[src/rtl/fp_mul_pkg.sv]
// Shared types and constants for the sequential radix-4 Booth significand multiplier.
package fp_mul_pkg;

  localparam int MAN_W  = 24;
  localparam int NDIG   = (MAN_W + 2) / 2;
  localparam int PROD_W = 2 * MAN_W;

  typedef enum logic [2:0] {ZERO, P1, P2, M1, M2} booth_digit_t;

  typedef struct packed {
    logic       sign;
    logic [9:0] exp_sum;
    logic [2:0] r_mode;
  } mul_tag_t;

  typedef enum logic [1:0] {IDLE, BUSY, DONE} mul_state_t;

  // Overlapping 3-bit group {b(2i+1), b(2i), b(2i-1)} to its radix-4 digit.
  function automatic booth_digit_t booth_recode(input logic [2:0] grp);
    booth_digit_t d;
    case (grp)
      3'b001, 3'b010: d = P1;
      3'b011:         d = P2;
      3'b100:         d = M2;
      3'b101, 3'b110: d = M1;
      default:        d = ZERO;
    endcase
    return d;
  endfunction

endpackage

[src/rtl/fp_mul_booth_seq_if.sv]
// Operand/result handshake bundle between the unpacker, the multiplier and normalisation.
interface fp_mul_booth_seq_if #(
  parameter int MAN_W = 24,
  parameter int TAG_W = 14
);
  logic                 in_valid;
  logic                 in_ready;
  logic [MAN_W-1:0]     man_X;
  logic [MAN_W-1:0]     man_Y;
  logic [TAG_W-1:0]     tag_in;
  logic                 kill;
  logic                 out_valid;
  logic                 out_ready;
  logic [2*MAN_W-1:0]   frc_Z_full;
  logic                 norm_n;
  logic [TAG_W-1:0]     tag_out;

  modport master (
    output in_valid, man_X, man_Y, tag_in, kill, out_ready,
    input  in_ready, out_valid, frc_Z_full, norm_n, tag_out
  );

  modport slave (
    input  in_valid, man_X, man_Y, tag_in, kill, out_ready,
    output in_ready, out_valid, frc_Z_full, norm_n, tag_out
  );
endinterface

[src/rtl/fp_booth_pp.sv]
// Radix-4 Booth recoder: one 3-bit multiplier group times man_x as a signed partial product.
module fp_booth_pp #(
  parameter int MAN_W = 24
) (
  input  logic [2:0]              grp,
  input  logic [MAN_W-1:0]        man_x,
  output logic signed [MAN_W+1:0] pp
);
  import fp_mul_pkg::*;

  booth_digit_t            dig;
  logic signed [MAN_W+1:0] x1;
  logic signed [MAN_W+1:0] x2;

  assign dig = booth_recode(grp);
  assign x1  = $signed({2'b00, man_x});
  assign x2  = x1 <<< 1;

  always_comb begin
    pp = '0;
    case (dig)
      P1:      pp = x1;
      P2:      pp = x2;
      M1:      pp = -x1;
      M2:      pp = -x2;
      default: pp = '0;
    endcase
  end

endmodule

[src/rtl/fp_mul_booth_seq.sv]
// Sequential radix-4 Booth significand multiplier: one digit per clock, zero early-out, tag sideband.
module fp_mul_booth_seq #(
  parameter int MAN_W = 24,
  parameter int TAG_W = 14
) (
  input logic               clk,
  input logic               rst_n,
  fp_mul_booth_seq_if.slave bus
);
  import fp_mul_pkg::*;

  localparam int ND = (MAN_W + 2) / 2;
  localparam int PW = 2 * MAN_W;
  localparam int AW = PW + 2;
  localparam int EW = MAN_W + 3;
  localparam int CW = $clog2(ND);

  mul_state_t              state, state_nxt;
  logic [CW-1:0]           cnt;
  logic signed [AW-1:0]    acc;
  logic signed [AW-1:0]    acc_nxt;
  logic signed [AW-1:0]    pp_sh;
  logic signed [MAN_W+1:0] pp;
  logic [MAN_W-1:0]        x_r;
  logic [EW-1:0]           e_r;
  logic [2:0]              grp;
  logic [PW-1:0]           prod_r;
  logic [TAG_W-1:0]        tag_r;
  logic                    accept;
  logic                    zero_op;
  logic                    last_dig;

  assign bus.in_ready = !bus.kill && (state == IDLE || (state == DONE && bus.out_ready));
  assign accept       = bus.in_valid && bus.in_ready;
  assign zero_op      = (bus.man_X == '0) || (bus.man_Y == '0);
  assign last_dig     = (cnt == CW'(ND - 1));

  // Digit i looks at E[2i+2:2i]; E carries an appended 0 below the LSB.
  assign grp = 3'(e_r >> {cnt, 1'b0});

  fp_booth_pp #(.MAN_W(MAN_W)) u_pp (
    .grp   (grp),
    .man_x (x_r),
    .pp    (pp)
  );

  assign pp_sh   = $signed({{(AW - MAN_W - 2){pp[MAN_W+1]}}, pp}) <<< {cnt, 1'b0};
  assign acc_nxt = acc + pp_sh;

  always_ff @(posedge clk or negedge rst_n) begin
    if (!rst_n) state <= IDLE;
    else        state <= state_nxt;
  end

  always_comb begin
    state_nxt = state;
    case (state)
      IDLE: if (accept) state_nxt = zero_op ? DONE : BUSY;
      BUSY: if (last_dig) state_nxt = DONE;
      DONE: begin
        if (accept)             state_nxt = zero_op ? DONE : BUSY;
        else if (bus.out_ready) state_nxt = IDLE;
      end
      default: state_nxt = IDLE;
    endcase
    if (bus.kill) state_nxt = IDLE;
  end

  // Operand capture on handshake, then one Booth digit accumulated per BUSY cycle.
  always_ff @(posedge clk or negedge rst_n) begin
    if (!rst_n) begin
      cnt    <= '0;
      acc    <= '0;
      x_r    <= '0;
      e_r    <= '0;
      prod_r <= '0;
      tag_r  <= '0;
    end else if (accept) begin
      x_r   <= bus.man_X;
      e_r   <= {2'b00, bus.man_Y, 1'b0};
      tag_r <= bus.tag_in;
      acc   <= '0;
      cnt   <= '0;
      if (zero_op) prod_r <= '0;
    end else if (state == BUSY && !bus.kill) begin
      acc <= acc_nxt;
      cnt <= cnt + CW'(1);
      if (last_dig) prod_r <= acc_nxt[PW-1:0];
    end
  end

  assign bus.out_valid  = (state == DONE);
  assign bus.frc_Z_full = prod_r;
  assign bus.norm_n     = prod_r[PW-1];
  assign bus.tag_out    = tag_r;

endmodule

[src/flat_wrapper.sv]
// flat-port wrapper written by rule: the top's interface ports become plain ports
module fp_mul_booth_seq_flat import fp_mul_pkg::*;
#(
  parameter int MAN_W = 24,
  parameter int TAG_W = 14
)
  (clk, rst_n, bus_in_valid, bus_man_X, bus_man_Y, bus_tag_in, bus_kill, bus_out_ready, bus_in_ready, bus_out_valid, bus_frc_Z_full, bus_norm_n, bus_tag_out);
  fp_mul_booth_seq_if #(.MAN_W(MAN_W), .TAG_W(TAG_W)) bus_i ();
  input logic clk;
  input logic rst_n;
  input wire logic [$bits(bus_i.in_valid)-1:0] bus_in_valid;
  input wire logic [$bits(bus_i.man_X)-1:0] bus_man_X;
  input wire logic [$bits(bus_i.man_Y)-1:0] bus_man_Y;
  input wire logic [$bits(bus_i.tag_in)-1:0] bus_tag_in;
  input wire logic [$bits(bus_i.kill)-1:0] bus_kill;
  input wire logic [$bits(bus_i.out_ready)-1:0] bus_out_ready;
  output wire logic [$bits(bus_i.in_ready)-1:0] bus_in_ready;
  output wire logic [$bits(bus_i.out_valid)-1:0] bus_out_valid;
  output wire logic [$bits(bus_i.frc_Z_full)-1:0] bus_frc_Z_full;
  output wire logic [$bits(bus_i.norm_n)-1:0] bus_norm_n;
  output wire logic [$bits(bus_i.tag_out)-1:0] bus_tag_out;
  assign bus_i.in_valid = bus_in_valid;
  assign bus_i.man_X = bus_man_X;
  assign bus_i.man_Y = bus_man_Y;
  assign bus_i.tag_in = bus_tag_in;
  assign bus_i.kill = bus_kill;
  assign bus_i.out_ready = bus_out_ready;
  assign bus_in_ready = bus_i.in_ready;
  assign bus_out_valid = bus_i.out_valid;
  assign bus_frc_Z_full = bus_i.frc_Z_full;
  assign bus_norm_n = bus_i.norm_n;
  assign bus_tag_out = bus_i.tag_out;
  fp_mul_booth_seq #(.MAN_W(MAN_W), .TAG_W(TAG_W)) u_core (.clk(clk), .rst_n(rst_n), .bus(bus_i));
endmodule
[config.mk]
export PLATFORM = ihp-sg13g2
export DESIGN_NAME = fp_mul_booth_seq_flat
export DESIGN_NICKNAME = d
export VERILOG_FILES = /design/src/rtl/fp_mul_pkg.sv /design/src/rtl/fp_mul_booth_seq_if.sv /design/src/rtl/fp_booth_pp.sv /design/src/rtl/fp_mul_booth_seq.sv /design/src/flat_wrapper.sv
export SDC_FILE = /design/constraint.sdc
export NUM_CORES = 1
export LEC_CHECK = 0
export BUFFER_PORTS_ARGS = -buffer_cell sg13g2_buf_2
export CAP_MARGIN = 25
export CORE_UTILIZATION = 28
export DETAILED_ROUTE_END_ITERATION = 8
export GPL_TIMING_DRIVEN = 0
export SYNTH_ARGS = -nofsm -noshare
export SYNTH_HDL_FRONTEND = slang
export SYNTH_SLANG_ARGS = --single-unit
[constraint.sdc]
create_clock -name clk -period 5.1 [get_ports clk]
set_input_delay 0.51 -clock clk [delete_from_list [all_inputs] [get_ports clk]]
set_output_delay 0.51 -clock clk [all_outputs]
set_load 0.02 [all_outputs]
==> results of run 1 <==
## kinds of logic (layout without fill, tap and decap cells)
logic type                after synthesis  count (layout)  share of synthesized area (%)
AOI/OAI and AO/OA                     452             452                           18.0
xor gates and xnor gates              111             111                           5.90
buffers and inverters                 311             706                           11.3
muxes                                 127             127                           10.3
and+or+nand+nor                       743             743                           25.1
DFF                                   164             164                           29.4
## final timing paths
kind                                                         endpoint  slack [ns]                                  start
min in group asynchronous        u_core.bus.frc_Z_full[2]$_DFFE_PN0P_        0.75                                  rst_n
worst min register to register  u_core.bus.frc_Z_full[40]$_DFFE_PN0P_        0.28  u_core.bus.frc_Z_full[40]$_DFFE_PN0P_
max in group asynchronous                  u_core.acc[33]$_DFFE_PN0P_        3.18                                  rst_n
worst max register to register  u_core.bus.frc_Z_full[44]$_DFFE_PN0P_        0.13              u_core.cnt[1]$_DFFE_PN0P_
worst max-delay path            u_core.bus.frc_Z_full[44]$_DFFE_PN0P_        0.13              u_core.cnt[1]$_DFFE_PN0P_
worst min-delay path            u_core.bus.frc_Z_full[40]$_DFFE_PN0P_        0.28  u_core.bus.frc_Z_full[40]$_DFFE_PN0P_
## layout make-up
cell class | instances | area (µm²)
multi-input combinational | 1433 | 16300
timing repair buffer | 343 | 2930
clock buffer | 49 | 2220
fill | 6380 | 64100
sequential | 164 | 8030
inverter | 56 | 308
buffer | 254 | 2800
clock inverter | 4 | 21.8
## state kept, by name (all words and copies together) (netlist names)
signal,count
u_core.acc,48
u_core.bus.frc_Z_full,48
u_core.bus.tag_out,14
u_core.cnt,4
u_core.e_r,24
u_core.state,2
u_core.x_r,24
## routing by layer
metal / up-vias / global-route usage [%] / part of all wire, %
Metal3: 866 / 14.8 / 48
Metal4: 46 / 0.482 / 7.1
Metal5: - / 0.0621 / 0.46
Metal1: 7659 / - / -
Metal2: 7536 / 19.2 / 45
## what timing repair did
item,in CTS,in global routing
setup endpoints to repair,18,15
pin swaps,10,57
setup buffers,15,51
gates resized for setup,22,58
## per-stage QoR
stage          setup slack (ns)  cells
6_report                  0.131   2303
4_1_cts                  0.0156   2253
2_1_floorplan              1.22   1908
3_5_place_dp             -0.475   2185
3_3_place_gp              0.354   2038
5_1_grt                 -0.0736   2303
## worst reg2reg max path: cells and delay by family, from the launching register on
kind	cells	stage delay [ns]
buffers and inverters	19	1.95
and+or+nand+nor	11	1.21
xor gates and xnor gates	1	0.09
DFF	1	0.19
AOI/OAI and AO/OA	9	1.30
muxes	1	0.14
## synth_stat cells (55+ instances only)
cell type,instances,share of area (%)
o21ai_1,159,5.3
nand3_1,55,1.8
a21oi_1,92,3.1
dfrbpq_1,164,29
nor2_1,154,4.1
mux2_1,101,6.7
xnor2_1,78,4.1
a21o_1,57,2.7
nand2_1,197,5.2
buf_2,57,1.9
a221oi_1,78,4.1
buf_1,138,3.7
==> flow_summary_export.csv, run 1 <==
group,metric,value,unit
floorplanning,io-pin-count,132,
detailed_routing,drc,0,
grt,grt_antenna_before_repair,0,
worst_setup_path,critPathLaunchType,"flip-flop",
synth,syn-num-nets,1975,
clocking,hold_buffers,0,
detailed_routing,route.vias.total,16100,
final_layout,antenna_cells_inserted,0,
final_layout,final_common_cell,"buf_1",
timing,maxSlewHeadroom,83.8,%
placed_design,place_area,29600,µm²
timing,drv_fanout,1,
synth,synth-main-ff-cell,"dfrbpq_1",
timing,clock_skew,0.0273,ns
worst_setup_path,slowest_delay,0.28,ns
floorplanning,taps,0,
grt,grt_max_degree,17,
synth,ys_types,40,
detailed_routing,wl,81.1,mm
grt,overflow,0,
grt,grt_pass1_vias,15800,
clocking,cts_made_buffers,49,
grt,grt_pass1_wl,119,mm
timing,worstMarginPinSlew,0.407,ns
flow_run,max_cap_violations,0,
clocking,cts_buffer_depth,3,
final_layout,final_cell_mix,"311 x buf_1, 205 x buf_2, 197 x nand2_1, 164 x dfrbpq_1, 159 x o21ai_1",
floorplanning,chipWidth,347,µm
timing,final-hold-violation-count,0,
worst_setup_path,cp_top_family,"buffers and inverters",
detailed_routing,via_per_inst,6.99,
worst_setup_path,critPathBufInv,19,
final_layout,nets,2368,
final_layout,utilization,33.8,%
clocking,clkTransAtPathRegs,0.02,ns
worst_setup_path,r2r.worst_path.cells,41,
floorplanning,dieArea,121000,µm²
timing,totalNegativeSetupSlack,0,ns
synth,synth-seq-cells,164,
detailed_routing,avgRoutedWirePerCell,35.2,µm
outcome,violations,"fanout limit",
detailed_routing,drt_iter0_drc,1346,
placed_design,portBuffers,130,
worst_setup_path,worst_ep_arrival_time,5.16,ns
final_layout,layout-drive-gt1-share,18.4,%
synth,avgSynthCellArea,14.3,µm²
detailed_routing,wl_metal2,36.2,mm
clocking,clock_sinks,164,
floorplanning,coreArea,96700,µm²
floorplanning,die_y,347,µm
placed_design,place_congestion,0.540,
synth,synthesis.area,27300,µm²
grt,track_usage,8.54,%
timing,fin_crit,4.97,ns
final_layout,final_area,32700,µm²
detailed_routing,antenna_left,0,
outcome,status,"finished with violations",
worst_setup_path,crit_top_cell,"buf_4",
detailed_routing,wl_metal4,5.79,mm
synth,seq_area_frac_synth,29.4,%
placed_design,post-dp-hpwl,65.3,mm
clocking,htree_num_levels,5,
synth,netlist_instances,1908,
clocking,clock_latency,0.32,ns
clocking,cts_tree,"built",
timing,whs,0.281,ns
timing,finalSetupViolCount,0,
floorplanning,start_util,28.2,%
worst_setup_path,crit_path_max_fanout,8,
synth,ys_warn_count,1,
detailed_routing,dr_wl_metal3,38.6,mm
worst_setup_path,cp.depth,41,
hold_path,hold_depth,2,
hold_path,hold_class,"reg2reg",
timing,slew_violations,0,
final_layout,area_growth,19.5,%
timing,fmax,201,MHz
worst_setup_path,critPathSlowestCell,"a221oi_1",
worst_setup_path,worst_ep_required_time,5.29,ns
worst_setup_path,critPathCaptureType,"flip-flop",
floorplanning,num_rows,82,
detailed_routing,dr.pass1.iters,7,
timing,period_share,97.4,%
worst_setup_path,critPathKind,"reg2reg",
clocking,cts-root-buf,"buf_16",
Power of run 1 is not shown: default switching activity piles up to over one toggle a cycle in this logic, so the estimate is an artifact.
==> run 2, diff against run 1 <==
SYNTH_HIERARCHICAL = 1   (was not set)
==> flow_summary_export.csv, run 2 <==
group,metric,value,unit
outcome,status,"finished with violations",
outcome,violations,"fanout limit",
synth,synthXorXnorAreaFrac,7.54,%
final_layout,final_cell_mix,"301 x buf_1, 197 x buf_2, 194 x o21ai_1, 162 x dfrbpq_1, 154 x nand2_1",
clocking,clock_sinks,164,
grt,grt_pass1_wl,106,mm
synth,synth-main-ff-cell,"dfrbpq_1",
placed_design,dp_cells,1978,
synth,ys_warn_count,5,
clocking,clkTransAtPathRegs,0.03,ns
worst_setup_path,r2r.worst_path.cells,43,
detailed_routing,drt_iter0_drc,1219,
floorplanning,die_y,336,µm
synth,synthTopCellsByArea,"dfrbpq_1 32%, mux2_1 9.2%, o21ai_1 6.9%",
synth,yosys.area.top_type_share,31.6,%
worst_setup_path,crit_path_max_fanout,8,
detailed_routing,antenna_left,0,
floorplanning,start_util,28.3,%
worst_setup_path,critPathLaunchType,"flip-flop",
timing,drv_fanout,1,
detailed_routing,drc,0,
synth,synth_simple_gate_area_share,22.3,%
placed_design,post-dp-hpwl,57.0,mm
grt,grt_antenna_before_repair,0,
synth,seq_area_frac_synth,31.6,%
hold_path,hold_class,"reg2reg",
timing,finalSetupViolCount,0,
final_layout,seqCellArea,8040,µm²
final_layout,nets,2221,
floorplanning,chipWidth,336,µm
placed_design,portBuffers,130,
grt,grt_pass1_vias,14100,
worst_setup_path,critPathKind,"reg2reg",
floorplanning,taps,0,
final_layout,fin_cells,2156,
flow_run,max_cap_violations,0,
synth,netlist_instances,1731,
synth,synth_compound_area_share,14.4,%
synth,syn-num-nets,1798,
placed_design,place_congestion,0.528,
floorplanning,dieArea,113000,µm²
detailed_routing,wl,73.3,mm
synth,yosys.cell_count.top_type,"o21ai_1",
worst_setup_path,worst_ep_required_time,5.26,ns
hold_path,hold_depth,2,
detailed_routing,dr.pass1.iters,5,
floorplanning,coreArea,89900,µm²
clocking,cts_buffer_depth,3,
timing,fmax,204,MHz
detailed_routing,via_per_inst,6.77,
grt,grt_max_degree,17,
timing,maxSlewHeadroom,82.2,%
synth,synth.area.mux_share,14.6,%
detailed_routing,avgRoutedWirePerCell,34.0,µm
final_layout,fill_cells,5727,
worst_setup_path,crit_top_cell,"buf_8",
clocking,cts-root-buf,"buf_16",
timing,final-hold-violation-count,0,
timing,period_share,96.2,%
grt,track_usage,8.24,%
synth,synth_comb_area_leader,"simple AND/OR/NAND/NOR gates",
synth,synthesis.area,25400,µm²
final_layout,final_common_cell,"buf_1",
final_layout,layout-drive-gt1-share,18.8,%
grt,overflow,0,
clocking,hold_buffers,0,
worst_setup_path,critPathCaptureType,"flip-flop",
timing,clock_skew,0.0157,ns
synth,ys_types,40,
worst_setup_path,worst_ep_arrival_time,5.07,ns
timing,fin_crit,4.91,ns
final_layout,antenna_cells_inserted,0,
timing,slew_violations,0,
clocking,cts_tree,"built",
synth,avgSynthCellArea,14.7,µm²
synth,netlist_top_cells_count,"194 x o21ai_1, 164 x dfrbpq_1, 158 x nand2_1",
floorplanning,num_rows,79,
timing,worstMarginPinSlew,0.446,ns
clocking,htree_num_levels,5,
synth,yosysTopAreaCell,"dfrbpq_1",
detailed_routing,route.vias.total,14600,
timing,whs,0.278,ns
floorplanning,io-pin-count,132,
final_layout,multi_input_area,15100,µm²
clocking,cts_made_buffers,49,
worst_setup_path,critPathSlowestCell,"a221oi_1",
final_layout,area_growth,25.3,%
worst_setup_path,slowest_delay,0.25,ns
synth,synth-seq-cells,164,
clocking,clock_latency,0.31,ns
run 2: cell count changes in the layout (fill, tap and decap cells not counted), sizes merged, moves of 22 or more:
cell	previous run	this run
nor4	49	27
o21ai	159	194
a21o	61	30
a221oi	78	32
a21oi	105	70
mux2	102	133
nand2	203	161
run 2: worst max-delay path, delay by kind of cell, from the launching register on:
family,cells,cell delay (ns)
buf+inv,21,1.92
simple gates,10,1.16
compound gates,8,0.92
xor+xnor,3,0.32
mux,1,0.22
flops,1,0.20
run 2: timing repair:
action | CTS | global route
resized for setup | 97 | 99
pin swaps | 23 | 78
setup buffers | 45 | 92
setup endpoints to repair | 85 | 42
run 2: cells by family (layout without fill, tap and decap cells):
family | count (synthesis) | after routing
AO/OA/AOI/OAI | 362 | 362
buffers and inverters | 267 | 692
flip-flops | 164 | 164
multiplexers | 167 | 167
XOR/XNOR | 132 | 132
AND/OR/NAND/NOR | 639 | 639
run 2: layout make-up:
cell class | instances | area share (%)
clock inverters | 4 | 0.0684
repair buffers | 382 | 12.0
plain buffers | 206 | 7.30
inverters | 51 | 0.912
clock buffers | 49 | 6.98
flip-flops and latches | 164 | 25.3
multi-input cells | 1300 | 47.5
run 2: metrics by stage:
step | instance area (µm²) | setup TNS, ns | setup slack, ns | util, %
6_report | 31800 | 0 | 0.194 | 35.4
5_1_grt | 31800 | -0.402 | -0.0828 | 35.4
4_1_cts | 30400 | -0.00112 | -0.00112 | 33.8
3_5_place_dp | 27400 | -83.09 | -1.69 | 30.5
3_3_place_gp | 26600 | -2.85 | -0.374 | 29.6
2_1_floorplan | 25400 | 0 | 0.594 | -
run 2: worst paths after layout:
path	start	end	slack, ns
min reg2reg	u_core/bus.frc_Z_full[40]$_DFFE_PN0P_	u_core/bus.frc_Z_full[40]$_DFFE_PN0P_	0.28
min	u_core/bus.frc_Z_full[40]$_DFFE_PN0P_	u_core/bus.frc_Z_full[40]$_DFFE_PN0P_	0.28
max	u_core/cnt[3]$_DFFE_PN0P_	u_core/acc[43]$_DFFE_PN0P_	0.19
max in group asynchronous	rst_n	u_core/acc[3]$_DFFE_PN0P_	3.48
min in group asynchronous	rst_n	u_core/state[1]$_DFFE_PN0P_	0.92
max reg2reg	u_core/cnt[3]$_DFFE_PN0P_	u_core/acc[43]$_DFFE_PN0P_	0.19
run 2: routing by layer:
| layer | global-route usage (%) | vias to the layer above | routed length [µm] |
|---|---|---|---|
| Metal1 | - | 6992 | - |
| Metal2 | 18.9 | 6771 | 33800 |
| Metal3 | 13.9 | 833 | 33700 |
| Metal4 | 0.606 | 8 | 5740 |
| Metal5 | 0.00305 | - | 38 |
Power of run 2 is left out for the same reason.
